**config.mk**
```make
export PLATFORM = ihp-sg13g2
export DESIGN_NAME = ls_proc_param_flat
export DESIGN_NICKNAME = d
export VERILOG_FILES = /design/src/rtl/ls_proc_param_if.sv /design/src/rtl/ls_proc_param.sv /design/src/flat_wrapper.sv
export SDC_FILE = /design/constraint.sdc
export NUM_CORES = 1
export LEC_CHECK = 0
export BUFFER_PORTS_ARGS = -buffer_cell sg13g2_buf_2
export CORE_MARGIN = 20
export CORE_UTILIZATION = 45
export CTS_CLUSTER_SIZE = 6
export DETAILED_ROUTE_END_ITERATION = 7
export PLACE_DENSITY = 0.64
export SYNTH_ARGS = -nofsm -noshare
export SYNTH_HDL_FRONTEND = slang
export SYNTH_SLANG_ARGS = --single-unit
```
**constraint.sdc**
```tcl
create_clock -name clk -period 2.2 [get_ports clk]
set_input_delay 0.33 -clock clk [delete_from_list [all_inputs] [get_ports clk]]
set_output_delay 0.33 -clock clk [all_outputs]
set_load 0.02 [all_outputs]
```
**src/rtl/ls_proc_param_if.sv**
```systemverilog
// Instruction-memory req/ack port of the ls_proc_param core.
// The master side is the core and the slave side is the instruction memory.
interface ls_proc_param_if #(
  parameter int unsigned DATA_W = 4,
  parameter int unsigned ADDR_W = 4,
  parameter int unsigned PC_W   = 4
);
  localparam int unsigned INSTR_W = 3 + ADDR_W + DATA_W;

  logic               imem_req;
  logic [PC_W-1:0]    imem_addr;
  logic               imem_ack;
  logic [INSTR_W-1:0] imem_rdata;

  modport master (
    output imem_req,
    output imem_addr,
    input  imem_ack,
    input  imem_rdata
  );

  modport slave (
    input  imem_req,
    input  imem_addr,
    output imem_ack,
    output imem_rdata
  );
endinterface

```
**src/rtl/ls_proc_param.sv**
```systemverilog
// Parametrised multi-cycle load-store core: req/ack fetch, internal data RAM, ALU with flags.
// Optional feature macro BRANCH_EN turns opcode 000 into BZ (branch to {op1,op2} when zero set).
module ls_proc_param #(
  parameter int unsigned DATA_W = 4,
  parameter int unsigned ADDR_W = 4,
  parameter int unsigned PC_W   = 4
) (
  input  logic                   clk,
  input  logic                   reset,
  input  logic                   i_run,
  ls_proc_param_if.master        imem,
  input  logic [ADDR_W-1:0]      i_dbg_addr,
  output logic [DATA_W-1:0]      o_dbg_data,
  output logic [PC_W-1:0]        o_pc,
  output logic                   o_carry,
  output logic                   o_zero,
  output logic                   o_busy,
  output logic                   o_halted
);

  localparam int unsigned INSTR_W = 3 + ADDR_W + DATA_W;
  localparam int unsigned Depth   = 1 << ADDR_W;

  typedef enum logic [2:0] {
    OpNop  = 3'b000,
    OpLdi  = 3'b001,
    OpAdd  = 3'b010,
    OpSub  = 3'b011,
    OpAnd  = 3'b100,
    OpOr   = 3'b101,
    OpXor  = 3'b110,
    OpHalt = 3'b111
  } opcode_e;

  typedef enum logic [2:0] {
    StIdle,
    StFetch,
    StDecode,
    StRead,
    StExec,
    StWrite,
    StHalt
  } state_e;

  state_e               r_state;
  state_e               w_state_d;
  logic [PC_W-1:0]      r_pc;
  logic [INSTR_W-1:0]   r_instr;
  logic                 r_carry;
  logic                 r_zero;
  logic [DATA_W-1:0]    r_opa;
  logic [DATA_W-1:0]    r_res;
  logic                 r_res_carry;
  logic [DATA_W-1:0]    r_mem [Depth];

  opcode_e              w_opcode;
  logic [ADDR_W-1:0]    w_op1;
  logic [DATA_W-1:0]    w_op2;
  logic                 w_is_ldi;
  logic                 w_is_alu;
  logic [DATA_W:0]      w_alu_sum;
  logic [DATA_W-1:0]    w_alu_res;
  logic                 w_alu_carry;
  logic [PC_W-1:0]      w_pc_next;

  assign w_opcode = opcode_e'(r_instr[INSTR_W-1 -: 3]);
  assign w_op1    = r_instr[DATA_W +: ADDR_W];
  assign w_op2    = r_instr[DATA_W-1:0];
  assign w_is_ldi = (w_opcode == OpLdi);
  assign w_is_alu = (w_opcode != OpNop) && (w_opcode != OpLdi) && (w_opcode != OpHalt);

  // Next-state logic
  always_comb begin
    w_state_d = r_state;
    unique case (r_state)
      StIdle:   if (i_run) w_state_d = StFetch;
      StFetch:  if (imem.imem_ack) w_state_d = StDecode;
      StDecode: begin
        unique case (w_opcode)
          OpNop, OpLdi: w_state_d = StWrite;
          OpHalt:       w_state_d = StHalt;
          default:      w_state_d = StRead;
        endcase
      end
      StRead:   w_state_d = StExec;
      StExec:   w_state_d = StWrite;
      StWrite:  w_state_d = StFetch;
      StHalt:   w_state_d = StHalt;
      default:  w_state_d = StIdle;
    endcase
  end

  always_ff @(posedge clk) begin
    if (reset) begin
      r_state <= StIdle;
    end else begin
      r_state <= w_state_d;
    end
  end

  // ALU: one extra result bit carries the carry-out, or the borrow for SUB.
  always_comb begin
    w_alu_sum = '0;
    unique case (w_opcode)
      OpAdd:   w_alu_sum = {1'b0, r_opa} + {1'b0, w_op2};
      OpSub:   w_alu_sum = {1'b0, r_opa} - {1'b0, w_op2};
      OpAnd:   w_alu_sum = {1'b0, r_opa & w_op2};
      OpOr:    w_alu_sum = {1'b0, r_opa | w_op2};
      OpXor:   w_alu_sum = {1'b0, r_opa ^ w_op2};
      default: w_alu_sum = '0;
    endcase
  end

  assign w_alu_res   = w_alu_sum[DATA_W-1:0];
  assign w_alu_carry = w_alu_sum[DATA_W];

`ifdef BRANCH_EN
  logic [PC_W-1:0] w_target;
  assign w_target  = PC_W'(r_instr[ADDR_W+DATA_W-1:0]);
  assign w_pc_next = ((w_opcode == OpNop) && r_zero) ? w_target : r_pc + PC_W'(1);
`else
  assign w_pc_next = r_pc + PC_W'(1);
`endif

  always_ff @(posedge clk) begin
    if (reset) begin
      r_pc        <= '0;
      r_instr     <= '0;
      r_carry     <= 1'b0;
      r_zero      <= 1'b0;
      r_opa       <= '0;
      r_res       <= '0;
      r_res_carry <= 1'b0;
      for (int i = 0; i < Depth; i++) begin
        r_mem[i] <= '0;
      end
    end else begin
      if ((r_state == StFetch) && imem.imem_ack) begin
        r_instr <= imem.imem_rdata;
      end
      if (r_state == StRead) begin
        r_opa <= r_mem[w_op1];
      end
      if (r_state == StExec) begin
        r_res       <= w_alu_res;
        r_res_carry <= w_alu_carry;
      end
      if (r_state == StWrite) begin
        if (w_is_ldi) begin
          r_mem[w_op1] <= w_op2;
        end else if (w_is_alu) begin
          r_mem[w_op1] <= r_res;
          r_carry      <= r_res_carry;
          r_zero       <= (r_res == '0);
        end
        r_pc <= w_pc_next;
      end
    end
  end

  assign imem.imem_req  = (r_state == StFetch);
  assign imem.imem_addr = r_pc;
  assign o_dbg_data     = r_mem[i_dbg_addr];
  assign o_pc           = r_pc;
  assign o_carry        = r_carry;
  assign o_zero         = r_zero;
  assign o_busy         = (r_state != StIdle) && (r_state != StHalt);
  assign o_halted       = (r_state == StHalt);

endmodule

```
**src/flat_wrapper.sv**
```systemverilog
// flat-port wrapper written by rule: the top's interface ports become plain ports
module ls_proc_param_flat 
#(
  parameter int unsigned DATA_W = 4,
  parameter int unsigned ADDR_W = 4,
  parameter int unsigned PC_W   = 4
)
  (clk, reset, i_run, i_dbg_addr, o_dbg_data, o_pc, o_carry, o_zero, o_busy, o_halted, imem_imem_req, imem_imem_addr, imem_imem_ack, imem_imem_rdata);
  ls_proc_param_if #(.DATA_W(DATA_W), .ADDR_W(ADDR_W), .PC_W(PC_W)) imem_i ();
  input  logic clk;
  input  logic reset;
  input  logic i_run;
  input  logic [ADDR_W-1:0] i_dbg_addr;
  output logic [DATA_W-1:0] o_dbg_data;
  output logic [PC_W-1:0] o_pc;
  output logic o_carry;
  output logic o_zero;
  output logic o_busy;
  output logic o_halted;
  output wire logic [$bits(imem_i.imem_req)-1:0] imem_imem_req;
  output wire logic [$bits(imem_i.imem_addr)-1:0] imem_imem_addr;
  input wire logic [$bits(imem_i.imem_ack)-1:0] imem_imem_ack;
  input wire logic [$bits(imem_i.imem_rdata)-1:0] imem_imem_rdata;
  assign imem_imem_req = imem_i.imem_req;
  assign imem_imem_addr = imem_i.imem_addr;
  assign imem_i.imem_ack = imem_imem_ack;
  assign imem_i.imem_rdata = imem_imem_rdata;
  ls_proc_param #(.DATA_W(DATA_W), .ADDR_W(ADDR_W), .PC_W(PC_W)) u_core (.clk(clk), .reset(reset), .i_run(i_run), .imem(imem_i), .i_dbg_addr(i_dbg_addr), .o_dbg_data(o_dbg_data), .o_pc(o_pc), .o_carry(o_carry), .o_zero(o_zero), .o_busy(o_busy), .o_halted(o_halted));
endmodule
```
=== After elaboration in Yosys (flattened, before gate mapping) ===
Memories as Yosys holds them, arrays and structs flattened. A register that Yosys moved wholly into a read port is not among the register bits.
Index checks and enable logic that the tools add are counted.

* $add $sub $neg: 3
* $mul: 0
* Divide/modulo/power cells: 0
* Order comparisons: 0
* Equal/unequal tests: 18
* Shift-type cells: 0
* Muxes and demuxes: 20
* Bitwise gates (word level): 5
* Reduce and logical (&&, ||, !) cells: 13

{| class="wikitable"
|+ Operator list
! cell !! number
|-
| $pmux W5 S5 || 1
|-
| $eq A3 B3 Y1 const B || 7
|-
| $pmux W3 S7 || 1
|-
| $eq A3 B2 Y1 const B || 4
|-
| $mux W1 || 12
|-
| $mux W4 || 3
|-
| $eq A3 B1 Y1 const B || 2
|-
| $logic_not A3 Y1 || 2
|-
| $mux W3 || 2
|-
| $ne A3 B3 Y1 const B || 2
|-
| $pmux W3 S2 || 1
|-
| $reduce_bool A3 Y1 || 2
|-
| $add A4 B4 Y5 || 1
|-
| $sub A4 B4 Y5 || 1
|-
| $add A4 B1 Y4 const B || 1
|-
| $and A4 B4 Y4 || 1
|-
| $logic_and A1 B1 Y1 || 4
|-
| $logic_not A4 Y1 || 1
|-
| $or A4 B4 Y4 || 1
|-
| $reduce_or A4 Y1 || 1
|-
| $xor A4 B4 Y4 || 1
|-
| $ne A3 B1 Y1 const B || 1
|-
| $reduce_and A3 Y1 || 1
|-
| $ne A2 B1 Y1 const B || 1
|-
| other kinds (5) || 5
|}

* Flip-flop bits (word level): 25
* Latch bits: 0
* RAM bits: 64
* Bits in read-only memories: 0
* Logic and storage cells: 67
* Memories: 1

{| class="wikitable"
|+ Memories
! memory !! depth !! width !! rd ports !! clocked after Yosys merged registers in !! wr ports !! RTL line !! text
|-
| u_core.r_mem || 16 || 4 || 2 || 1 || 16 || ls_proc_param.sv:54 || <nowiki>logic [DATA_W-1:0] r_mem [Depth];</nowiki>
|}

=== Depth between registers and ports, before layout ===
Gate-level depths: netlist (run 1).

* Depth in word-level cells: 11
* Depth in mapped cells: 10
* Mapped depth without buffers: 7

=== Worst setup path after synthesis (run 1) ===
OpenSTA, ideal clock, no wires.

* Path kind: input port to output port
* Start point: input i_dbg_addr[0]
* End point: output o_dbg_data[0]
* Data arrival time: 1321 ps
* Path slack: 549 ps
* Stages on the path: 4
* Cells stage by stage: buf_1 > buf_2 > mux4_1 > mux4_1

* Word-level cells in the longest chain between the ends: 1

{| class="wikitable"
|+ Ends and longest elaborated chain
! element !! RTL line !! text
|-
| start: declaration || flat_wrapper.sv:13 || <nowiki>input logic [ADDR_W-1:0] i_dbg_addr;</nowiki>
|-
| $mem_v2 Z16 W4 || n/a ||
|-
| end: declaration || flat_wrapper.sv:14 || <nowiki>output logic [DATA_W-1:0] o_dbg_data;</nowiki>
|}

Every way passes these cells.

==> out/metrics.csv, run 1 <==
metric,value,unit
run status,finished with violations,
violations in the final reports,max-fanout violations,
number of search-and-repair iterations in the first detailed-routing pass,4,
Critical Path AT,1.91,ns
category of the worst setup path capture point,flop,
worst-path maximum fanout,7,
Die Span Y,194,um
endpoint of the most critical register-to-register path,u_core.r_mem[7][3]$_SDFFCE_PN0P_,
total count of max-transition violations in the final report,0,
share of power burned in combinational logic,0.060,
setup_tns,0,ns
number of antenna violations at the first check in global routing,0,
per-cell routed wire length,27.8,um
mean post-synth cell area,19.5,sq um
total area of sequential cells,0.00456,sq mm
Die Outline Area,0.0376,sq mm
TritonCTS clock tree,done,
kind of path behind the tightest hold check,primary input to flop,
"Top FF cell, synth",sg13g2_dfrbpq_1,
"Clk Latency, worst-skew pair",0.30,ns
most area-hungry cell type in the Yosys netlist,sg13g2_dfrbpq_1,
well tap count,0,
# Max-Cap Violations,0,
Multi-input gate area,0.00530,sq mm
wire length of the first global-routing pass,30000,um
synthesis warning total,1,
number of gates resized after CTS,0,
slew at the pin with the worst max-slew slack,0.407,ns
total number of H-tree levels,4,
synthesized flop and latch total,93,
main area contributors after synthesis,"sg13g2_dfrbpq_1 43%, sg13g2_mux4_1 14%, sg13g2_mux2_1 11%, sg13g2_nor2b_1 6.3%, sg13g2_nand2_1 3.0%",
Setup Crit Path Kind,flop to flop,
worst-case register-to-register setup slack,0.47,ns
share of power burned in registers,0.555,
horizontal die dimension,194,um
total core area,0.0226,sq mm
Inserted Diodes,0,
area share of the largest cell type after synthesis,0.428,
highest clock rate,578,MHz
weighted congestion at the end of routability-driven global placement,0.464,
Leak,726,nW
TritonCTS sink count,93,
"top cells by count, synth","93 x sg13g2_dfrbpq_1, 74 x sg13g2_nor2b_1, 66 x sg13g2_mux2_1",
Worst Hold Path Cells,3,
global routing usage summed across all routing layers,0.0708,
VDD IR-drop max,4.49,mV
hold-fix buffers at CTS,0,
final-report setup violation count,0,
via count normalized by instance count,6.12,
Final Cycle Share,0.786,
Metal3 GRT Util,0.108,
switching pwr,0.000657,W
number of placed I/O pins,36,
total routed wirelength,18900,um
GR Layer Usage Metal2,0.184,
Most Crowded Layer GR,Metal2,
vias in the first global route,4459,
residual antenna-violating net count after detailed routing,0,
clock tree root driver cell,sg13g2_buf_8,
CTS max path bufs,2,
relative slew slack,0.838,
Metal4 routing resource usage after global routing,0.000239,
DP Wirelength,14800,um
type of origin of the critical path,flop,
clock share of power,0.385,
count of standard-cell rows,39,
timing endpoint of the critical path,u_core.r_mem[7][3]$_SDFFCE_PN0P_,
number of hold-slack violations in the final timing report,0,
Setup Buffers After CTS,0,
Iter 0 DRT Violations,180,
remaining global-route overflow,0,
pins over their fanout limit,1,
final-layout fill cell count,1242,
clock slew at the register clock pins of the worst setup and hold paths,0.03,ns
source of the worst register-to-register timing path,u_core.r_state[2]$_SDFFE_PP0P_,
power density over the cells,348,mW/mm^2
Cell variety after synth,37,
cell-internal power,0.00352,W
switching share of power,0.157,
"Cell Area, Synth",0.0107,sq mm
Mapped Cells,546,
final standard cell utilization of the core,0.531,
final worst clock skew,0.00337,ns
Via Count,4152,
RSZ-0062 raised after global routing,no,
worst setup path startpoint,u_core.r_state[2]$_SDFFE_PP0P_,
final routed DRC violation total,0,
number of port buffers,35,
share of final-layout standard cells stronger than drive strength 1,0.106,
pin count of the biggest net entering global routing,17,
Worst Reg-to-Reg Cells,7,
P&R area growth vs syn,12.9,%
most common cell in the netlist,sg13g2_dfrbpq_1,
post-synthesis sequential area ratio,0.428,
net count reported at finish,696,
cts bufs inserted,17,
initial core utilization,0.470,
required time worst endpoint,2.38,ns
clock period minus final worst setup slack,1.73,ns
## placed cells by master, fill, tap and decap left out
cell,synthesis,final
sg13g2_dfrbpq_1,93,93
sg13g2_tiehi,1,93
sg13g2_nor2b_1,74,74
sg13g2_mux2_1,66,66
sg13g2_buf_1,28,47
sg13g2_nand2_1,44,44
sg13g2_mux4_1,40,40
sg13g2_buf_2,12,37
sg13g2_a21oi_1,33,33
sg13g2_o21ai_1,18,18
sg13g2_buf_16,0,16
sg13g2_nor2_1,15,15
sg13g2_inv_1,8,11
sg13g2_and2_1,9,9
sg13g2_nor3_1,9,9
sg13g2_nand2_2,9,9
sg13g2_nand3_1,8,8
sg13g2_xor2_1,7,7
sg13g2_nand2b_1,6,6
sg13g2_xnor2_1,6,6
sg13g2_a221oi_1,5,5
sg13g2_or2_1,5,5
sg13g2_nor3_2,4,4
sg13g2_a21o_1,3,3
sg13g2_a22oi_1,3,3
sg13g2_and3_1,3,3
sg13g2_nand4_1,3,3
sg13g2_nand3b_1,2,2
sg13g2_inv_2,2,2
sg13g2_nor2b_2,1,1
sg13g2_or3_2,1,1
sg13g2_or3_1,1,1
sg13g2_mux2_2,1,1
sg13g2_nor4_1,1,1
sg13g2_or4_1,1,1
sg13g2_buf_8,8,1
## power by group through the flow
stage	Sequential (W)	Combinational, W	Clock, W
final	0.00232	0.000251	0.00161
after CTS	0.00232	0.000247	0.00164
after global routing	0.00232	0.000272	0.00170
after global placement	0.00234	0.000246	0
after floorplan	0.00233	0.000224	0
after detailed placement	0.00234	0.000247	0
## state kept, by name, indices dropped and copies added (netlist names)
signal and cells:
u_core.r_res_carry 1, u_core.o_zero 1, u_core.r_opa 4, u_core.imem.imem_addr 4, u_core.r_state 3, u_core.o_carry 1, u_core.r_mem 64, u_core.r_instr 11
u_core.r_res 4
## kinds of logic (layout without fill, tap and decap cells)
| family | after synthesis | after routing | share of synthesized area |
|---|---|---|---|
| buffers and inverters | 74 | 114 | 0.0743 |
| and+or+nand+nor | 196 | 196 | 0.165 |
| other | 1 | 93 | 0.000681 |
| DFF | 93 | 93 | 0.428 |
| muxes | 107 | 107 | 0.257 |
| AOI/OAI and AO/OA | 62 | 62 | 0.0569 |
| xor gates and xnor gates | 13 | 13 | 0.0177 |
## worst max-delay path: stages, from the launching register on
cell and delay, ns:
sg13g2_dfrbpq_1 0.24, sg13g2_nor2b_2 0.15, sg13g2_nand3_1 0.23, sg13g2_nor3_2 0.18
sg13g2_inv_2 0.07, sg13g2_nor3_2 0.21, sg13g2_nand3_1 0.33, sg13g2_mux2_1 0.20
## how the worst min path moves through the flow
stage                                    startpoint                        endpoint  slack (ns)
floorplan           u_core.r_res_carry$_SDFFE_PP0P_     u_core.o_carry$_SDFFE_PP0P_        0.27
global placement     u_core.r_instr[7]$_SDFFE_PP0P_  u_core.r_instr[7]$_SDFFE_PP0P_        0.29
detailed placement   u_core.r_instr[7]$_SDFFE_PP0P_  u_core.r_instr[7]$_SDFFE_PP0P_        0.30
CTS                              imem_imem_rdata[1]  u_core.r_instr[1]$_SDFFE_PP0P_        0.18
global route                     imem_imem_rdata[1]  u_core.r_instr[1]$_SDFFE_PP0P_        0.19
finish                           imem_imem_rdata[8]  u_core.r_instr[8]$_SDFFE_PP0P_        0.20
## metal layers
metal   routed length, um  vias to the layer above
Metal5                  0                        -
Metal4                397                        0
Metal3               7830                       78
Metal2              10600                     1886
Metal1                  -                     2188
## per-stage QoR
stage / setup slack (ns) / total power (W) / area (sq um) / cells / hold WS [ns]
2_1_floorplan: 0.549 / 0.00256 / 11300 / 638 / 0.273
3_3_place_gp: 0.507 / 0.00259 / 11300 / 658 / 0.292
3_5_place_dp: 0.502 / 0.00259 / 11300 / 658 / 0.296
4_1_cts: 0.465 / 0.00421 / 12000 / 678 / 0.180
5_1_grt: 0.352 / 0.00429 / 12000 / 678 / 0.185
6_report: 0.471 / 0.00418 / 12000 / 678 / 0.203
## cell type report
type,count,area share
repair buffers,84,0.0563
inverters,10,0.00483
clock buffers,17,0.0623
multi-input cells,378,0.440
tie cells,93,0.0561
clock inverters,3,0.00136
flip-flops and latches,93,0.379
No activity file was read; power rests on OpenSTA's default activity.
==> run 2: changes to the inputs <==
==> constraint.sdc (replaced) <==
create_clock -name clk -period 1.75 [get_ports clk]
set_input_delay 0.2625 -clock clk [delete_from_list [all_inputs] [get_ports clk]]
set_output_delay 0.2625 -clock clk [all_outputs]
set_load 0.02 [all_outputs]
==> out/metrics.csv, run 2 (synthesized netlist as in run 1, its figures left out) <==
metric,value,unit,change
TritonCTS clock tree,done,,unchanged
number of port buffers,35,,unchanged
power density over the cells,434,mW/mm^2,was 348 mW/mm^2
clock slew at the register clock pins of the worst setup and hold paths,0.03,ns,about the same
Via Count,4108,,was 4152
setup_tns,0,ns,unchanged
Setup Buffers After CTS,0,,unchanged
final-report setup violation count,0,,unchanged
pin count of the biggest net entering global routing,17,,unchanged
Critical Path AT,1.76,ns,was 1.91 ns
VDD IR-drop max,7.21,mV,was 4.49 mV
total count of max-transition violations in the final report,0,,unchanged
net count reported at finish,699,,was 696
horizontal die dimension,194,um,unchanged
per-cell routed wire length,27.7,um,was 27.8 um
wire length of the first global-routing pass,29800,um,was 30000 um
share of final-layout standard cells stronger than drive strength 1,0.107,,was 0.106
type of origin of the critical path,flop,,unchanged
Inserted Diodes,0,,unchanged
number of antenna violations at the first check in global routing,0,,unchanged
"Most flops, register",u_core.r_mem,,unchanged
final routed DRC violation total,0,,unchanged
leading registers by flop count,"u_core.r_mem x64, u_core.r_instr x11",,unchanged
cts bufs inserted,17,,unchanged
worst-path maximum fanout,8,,was 7
vias in the first global route,4385,,was 4459
Setup Crit Path Kind,flop to flop,,unchanged
kind of path behind the tightest hold check,primary input to flop,,unchanged
number of search-and-repair iterations in the first detailed-routing pass,4,,unchanged
Leak,728,nW,was 726 nW
required time worst endpoint,1.93,ns,was 2.38 ns
final standard cell utilization of the core,0.534,,was 0.531
CTS max path bufs,2,,unchanged
clock period minus final worst setup slack,1.58,ns,was 1.73 ns
RSZ-0062 raised after global routing,no,,unchanged
run status,finished with violations,,unchanged
highest clock rate,632,MHz,was 578 MHz
total routed wirelength,18900,um,about the same
total core area,0.0226,sq mm,unchanged
relative slew slack,0.857,,was 0.838
initial core utilization,0.470,,unchanged
category of the worst setup path capture point,flop,,unchanged
# Max-Cap Violations,0,,unchanged
number of gates resized after CTS,0,,unchanged
"commonest non-fill, non-tap cells in the layout","93 x sg13g2_dfrbpq_1, 93 x sg13g2_tiehi, 74 x sg13g2_nor2b_1, 66 x sg13g2_mux2_1, 49 x sg13g2_buf_1",,"was 93 x sg13g2_dfrbpq_1, 93 x sg13g2_tiehi, 74 x sg13g2_nor2b_1, 66 x sg13g2_mux2_1, 47 x sg13g2_buf_1"
global routing usage summed across all routing layers,0.0706,,was 0.0708
TritonCTS sink count,93,,unchanged
Final Cycle Share,0.904,,was 0.786
total number of H-tree levels,4,,unchanged
clock tree root driver cell,sg13g2_buf_8,,unchanged
"Clk Latency, worst-skew pair",0.30,ns,about the same
remaining global-route overflow,0,,unchanged
well tap count,0,,unchanged
Die Span Y,194,um,unchanged
slew at the pin with the worst max-slew slack,0.359,ns,was 0.407 ns
weighted congestion at the end of routability-driven global placement,0.474,,was 0.464
Iter 0 DRT Violations,197,,was 180
Largest register FFs,64,,unchanged
violations in the final reports,max-fanout violations,,unchanged
pins over their fanout limit,1,,unchanged
overall power,0.00525,W,was 0.00418 W
number of hold-slack violations in the final timing report,0,,unchanged
P&R area growth vs syn,13.5,%,was 12.9%
DP Wirelength,14900,um,was 14800 um
via count normalized by instance count,6.03,,was 6.12
residual antenna-violating net count after detailed routing,0,,unchanged
hold-fix buffers at CTS,0,,unchanged
number of placed I/O pins,36,,unchanged
count of standard-cell rows,39,,unchanged
Die Outline Area,0.0376,sq mm,unchanged
final worst clock skew,0.00371,ns,was 0.00337 ns
-- run 2: changes by cell type in the layout (fill, tap and decap cells not counted) --
| cell | before | now |
|---|---|---|
| sg13g2_buf_16 | 16 | 17 |
| sg13g2_buf_1 | 47 | 49 |
-- run 2: path summary, 6_finish.rpt --
path                                                startpoint                                to  slack [ns]  depth (start not counted)
worst max register to register  u_core.r_state[2]$_SDFFE_PP0P_  u_core.r_mem[5][0]$_SDFFCE_PN0P_        0.17                          7
worst min register to register      u_core.o_zero$_SDFFE_PP0P_        u_core.o_zero$_SDFFE_PP0P_        0.31                          2
worst max-delay path            u_core.r_state[2]$_SDFFE_PP0P_  u_core.r_mem[5][0]$_SDFFCE_PN0P_        0.17                          7
worst min-delay path                        imem_imem_rdata[3]    u_core.r_instr[3]$_SDFFE_PP0P_        0.13                          3
-- run 2: report_power, final --
part	internal (W)	switching [W]	total [W]
Clock	0.00137	0.000639	0.00201
Combinational	0.000160	0.000160	0.000320
Sequential	0.00290	0.0000172	0.00292
-- run 2: layout make-up --
| cell class | count | area (sq um) |
|---|---|---|
| Sequential cell | 93 | 4560 |
| Timing Repair Buffer | 87 | 737 |
| Inverter | 10 | 58.1 |
| Multi-Input combinational cell | 378 | 5300 |
| Clock buffer | 17 | 749 |
| Clock inverter | 3 | 16.3 |
| Tie cell | 93 | 675 |
| Fill cell | 1228 | 10600 |
-- run 2: per-layer routing --
metal	up-vias	routed length [um]	global-route usage
Metal1	2190	-	-
Metal2	1871	10700	0.183
Metal4	2	145	0
Metal5	-	10	0
Metal3	45	7950	0.108
-- run 2: worst max-delay path, stage by stage, from the launching register on --
cell and delay [ns]:
sg13g2_dfrbpq_1 0.25, sg13g2_nor2b_2 0.16, sg13g2_nand3_1 0.18, sg13g2_nor3_2 0.24
sg13g2_nand2_1 0.10, sg13g2_o21ai_1 0.16, sg13g2_buf_1 0.24, sg13g2_mux2_1 0.14
-- run 2: per-stage QoR --
| stage | area, sq um | worst slack, ns | std cells | hold WS, ns |
|---|---|---|---|---|
| final | 12100 | 0.169 | 681 | 0.132 |
| after floorplan | 11300 | 0.234 | 638 | 0.273 |
| after CTS | 12100 | 0.156 | 681 | 0.111 |
| after detailed placement | 11300 | 0.175 | 661 | 0.300 |
| after global placement | 11300 | 0.234 | 661 | 0.298 |
| after global routing | 12100 | 0.0308 | 681 | 0.116 |
==> run 3: changes to the inputs <==
--- a/config.mk
+++ b/config.mk
@@ -5,10 +5,11 @@
 export SDC_FILE = /design/constraint.sdc
 export NUM_CORES = 1
 export LEC_CHECK = 0
+export ABC_AREA = 1
 export BUFFER_PORTS_ARGS = -buffer_cell sg13g2_buf_2
 export CORE_MARGIN = 20
 export CORE_UTILIZATION = 45
-export CTS_CLUSTER_SIZE = 6
+export CTS_CLUSTER_SIZE = 8
 export DETAILED_ROUTE_END_ITERATION = 7
 export PLACE_DENSITY = 0.64
 export SYNTH_ARGS = -nofsm -noshare
==> out/metrics.csv, run 3 <==
metric,value,unit,change
total routed wirelength,22000,um,was 18900 um
"Endpoint, Worst Hold",u_core.r_state[1]$_SDFFE_PP0P_,,was u_core.r_instr[3]$_SDFFE_PP0P_
total number of H-tree levels,4,,unchanged
setup_tns,0,ns,unchanged
number of port buffers,35,,unchanged
Final Cycle Share,0.920,,was 0.904
weighted congestion at the end of routability-driven global placement,0.542,,was 0.474
"top cells by count, synth","131 x sg13g2_o21ai_1, 121 x sg13g2_nand2_1, 100 x sg13g2_inv_1",,"was 93 x sg13g2_dfrbpq_1, 74 x sg13g2_nor2b_1, 66 x sg13g2_mux2_1"
initial core utilization,0.463,,was 0.470
category of the worst setup path capture point,output port,,was flop
"Slowest-stage cell, CP",sg13g2_buf_1,,was sg13g2_dfrbpq_1
TritonCTS clock tree,done,,unchanged
crit-path cells,buf_2 > buf_1 > buf_1 > a21oi_1 > o21ai_1 > nand3_1 > a22oi_1 > buf_2,,was nor2b_2 > nand3_1 > nor3_2 > nand2_1 > o21ai_1 > buf_1 > mux2_1
source of the worst register-to-register timing path,u_core.r_instr[8]$_SDFFE_PP0P_,,was u_core.r_state[2]$_SDFFE_PP0P_
number of hold-slack violations in the final timing report,0,,unchanged
crit-path max cell delay,0.21,ns,was 0.25 ns
Die Outline Area,0.0351,sq mm,was 0.0376 sq mm
synthesized flop and latch total,93,,unchanged
remaining global-route overflow,0,,unchanged
post-synthesis sequential area ratio,0.467,,was 0.428
P&R area growth vs syn,18.1,%,was 13.5%
Via Count,5304,,was 4108
number of search-and-repair iterations in the first detailed-routing pass,5,,was 4
DP Wirelength,17600,um,was 14900 um
wire length of the first global-routing pass,34100,um,was 29800 um
VDD IR-drop max,9.65,mV,was 7.21 mV
worst-case register-to-register setup slack,0.20,ns,was 0.17 ns
Worst Reg-to-Reg Cells,9,,was 7
required time worst endpoint,1.49,ns,was 1.93 ns
endpoint of the most critical register-to-register path,u_core.r_mem[10][0]$_SDFFCE_PN0P_,,was u_core.r_mem[5][0]$_SDFFCE_PN0P_
"Most flops, register",u_core.r_mem,,unchanged
Setup Crit Path Kind,primary input to output port,,was flop to flop
main area contributors after synthesis,"sg13g2_dfrbpq_1 47%, sg13g2_o21ai_1 12%, sg13g2_nand2_1 9.0%, sg13g2_a21oi_1 6.0%, sg13g2_inv_1 5.6%",,"was sg13g2_dfrbpq_1 43%, sg13g2_mux4_1 14%, sg13g2_mux2_1 11%, sg13g2_nor2b_1 6.3%, sg13g2_nand2_1 3.0%"
most area-hungry cell type in the Yosys netlist,sg13g2_dfrbpq_1,,unchanged
pins over their fanout limit,1,,unchanged
via count normalized by instance count,6.09,,was 6.03
"Cell Area, Synth",0.00976,sq mm,was 0.0107 sq mm
Largest register FFs,64,,unchanged
final-report setup violation count,0,,unchanged
net count reported at finish,889,,was 699
vias in the first global route,5097,,was 4385
Worst Hold Path Cells,2,,was 3
horizontal die dimension,187,um,was 194 um
"Clk Latency, worst-skew pair",0.30,ns,about the same
mean post-synth cell area,13.7,sq um,was 19.5 sq um
clock period minus final worst setup slack,1.61,ns,was 1.58 ns
Leak,648,nW,was 728 nW
synthesis warning total,1,,unchanged
global routing usage summed across all routing layers,0.0851,,was 0.0706
power density over the cells,463,mW/mm^2,was 434 mW/mm^2
total count of max-transition violations in the final report,0,,unchanged
leading registers by flop count,"u_core.r_mem x64, u_core.r_instr x11",,unchanged
Iter 0 DRT Violations,348,,was 197
number of placed I/O pins,36,,unchanged
run status,finished with violations,,unchanged
Die Span Y,187,um,was 194 um
worst-path maximum fanout,8,,unchanged
hold-fix buffers at CTS,0,,unchanged
most common cell in the netlist,sg13g2_o21ai_1,,was sg13g2_dfrbpq_1
count of standard-cell rows,38,,was 39
Inserted Diodes,0,,unchanged
Cell variety after synth,26,,was 37
final routed DRC violation total,0,,unchanged
source of the worst hold timing path,reset,,was imem_imem_rdata[3]
kind of path behind the tightest hold check,primary input to flop,,unchanged
final standard cell utilization of the core,0.546,,was 0.534
well tap count,0,,unchanged
total core area,0.0211,sq mm,was 0.0226 sq mm
cts bufs inserted,17,,unchanged
RSZ-0062 raised after global routing,no,,unchanged
pin count of the biggest net entering global routing,17,,unchanged
"Top FF cell, synth",sg13g2_dfrbpq_1,,unchanged
number of antenna violations at the first check in global routing,0,,unchanged
type of origin of the critical path,primary input,,was flop
"commonest non-fill, non-tap cells in the layout","131 x sg13g2_o21ai_1, 121 x sg13g2_nand2_1, 103 x sg13g2_inv_1, 93 x sg13g2_dfrbpq_1, 93 x sg13g2_tiehi",,"was 93 x sg13g2_dfrbpq_1, 93 x sg13g2_tiehi, 74 x sg13g2_nor2b_1, 66 x sg13g2_mux2_1, 49 x sg13g2_buf_1"
share of final-layout standard cells stronger than drive strength 1,0.0896,,was 0.107
highest clock rate,621,MHz,was 632 MHz
"most common cell after layout, fill and taps aside",sg13g2_o21ai_1,,
clock slew at the register clock pins of the worst setup and hold paths,0.03,ns,about the same
TritonCTS sink count,93,,unchanged
slew at the pin with the worst max-slew slack,0.318,ns,was 0.359 ns
final worst clock skew,0.00832,ns,was 0.00371 ns
Critical Path AT,1.35,ns,was 1.76 ns
clock tree root driver cell,sg13g2_buf_8,,unchanged
# Max-Cap Violations,0,,unchanged
relative slew slack,0.873,,was 0.857
residual antenna-violating net count after detailed routing,0,,unchanged
Mapped Cells,713,,was 546
area share of the largest cell type after synthesis,0.467,,was 0.428
per-cell routed wire length,25.3,um,was 27.7 um
CTS max path bufs,2,,unchanged
violations in the final reports,max-fanout violations,,unchanged
==> run 3: worst max-delay path: cells and delay by family <==
| kind | cells | cell delay (ns) |
|---|---|---|
| AOI/OAI and AO/OA | 3 | 0.36 |
| buffers and inverters | 4 | 0.61 |
| and+or+nand+nor | 1 | 0.10 |
==> run 3: layer usage <==
metal,GRT usage,vias up,wire length [um]
Metal1,-,2675,-
Metal2,0.209,2407,10800
Metal3,0.136,213,9880
Metal4,0.00405,9,1300
Metal5,0,-,66
==> run 3: per-stage QoR <==
| stage | hold slack [ns] | instance area, sq um | worst slack [ns] | instances | total power [W] |
|---|---|---|---|---|---|
| CTS | 0.136 | 11500 | 0.139 | 869 | 0.00536 |
| finish | 0.159 | 11500 | 0.140 | 871 | 0.00534 |
| global placement | 0.285 | 10700 | 0.203 | 849 | 0.00333 |
| floorplan | 0.266 | 10400 | 0.429 | 805 | 0.00322 |
| global route | 0.152 | 11500 | 0.0260 | 871 | 0.00550 |
| detailed placement | 0.291 | 10700 | 0.177 | 849 | 0.00333 |
==> run 3: layout make-up <==
| class | count | area (sq um) |
|---|---|---|
| multi-input combinational | 475 | 4210 |
| fill | 1217 | 9570 |
| clock inverter | 3 | 16.3 |
| timing repair buffer | 84 | 726 |
| tie | 93 | 675 |
| clock buffer | 17 | 749 |
| inverter | 106 | 591 |
| sequential | 93 | 4560 |
==> run 3: logic make-up after synthesis <==
family | synth area share
AOI/OAI and AO/OA | 0.232
and+or+nand+nor | 0.192
buffers and inverters | 0.102
DFF | 0.467
xor gates and xnor gates | 0.00744
other | 0.000744
==> run 3: repair_timing <==
| item | 4_1_cts | 5_1_grt |
|---|---|---|
| endpoints found under the setup margin | 0 | 16 |
| gates resized for setup | 0 | 2 |
| endpoints found under the hold margin | 0 | 0 |
| setup buffers | 0 | 2 |
==> run 3: worst max-delay path by stage <==
stage / from / end / slack [ns] / cells past startpoint
3_5_place_dp: u_core.r_instr[8]$_SDFFE_PP0P_ / u_core.r_mem[15][0]$_SDFFCE_PN0P_ / 0.18 / 8
2_1_floorplan: i_dbg_addr[2] / o_dbg_data[0] / 0.43 / 7
6_report: i_dbg_addr[2] / o_dbg_data[0] / 0.14 / 8
5_1_grt: u_core.r_instr[8]$_SDFFE_PP0P_ / u_core.r_mem[7][2]$_SDFFCE_PN0P_ / 0.03 / 8
4_1_cts: u_core.r_instr[8]$_SDFFE_PP0P_ / u_core.r_mem[13][2]$_SDFFCE_PN0P_ / 0.14 / 9
3_3_place_gp: u_core.r_state[2]$_SDFFE_PP0P_ / u_core.r_mem[2][3]$_SDFFCE_PN0P_ / 0.20 / 8
==> run 3: where the power goes <==
group | total (W) | internal, W | switching, W
Sequential | 0.00294 | 0.00292 | 0.0000188
Combinational | 0.000387 | 0.000112 | 0.000274
Clock | 0.00202 | 0.00137 | 0.000644
Total | 0.00534 | 0.00440 | 0.000937
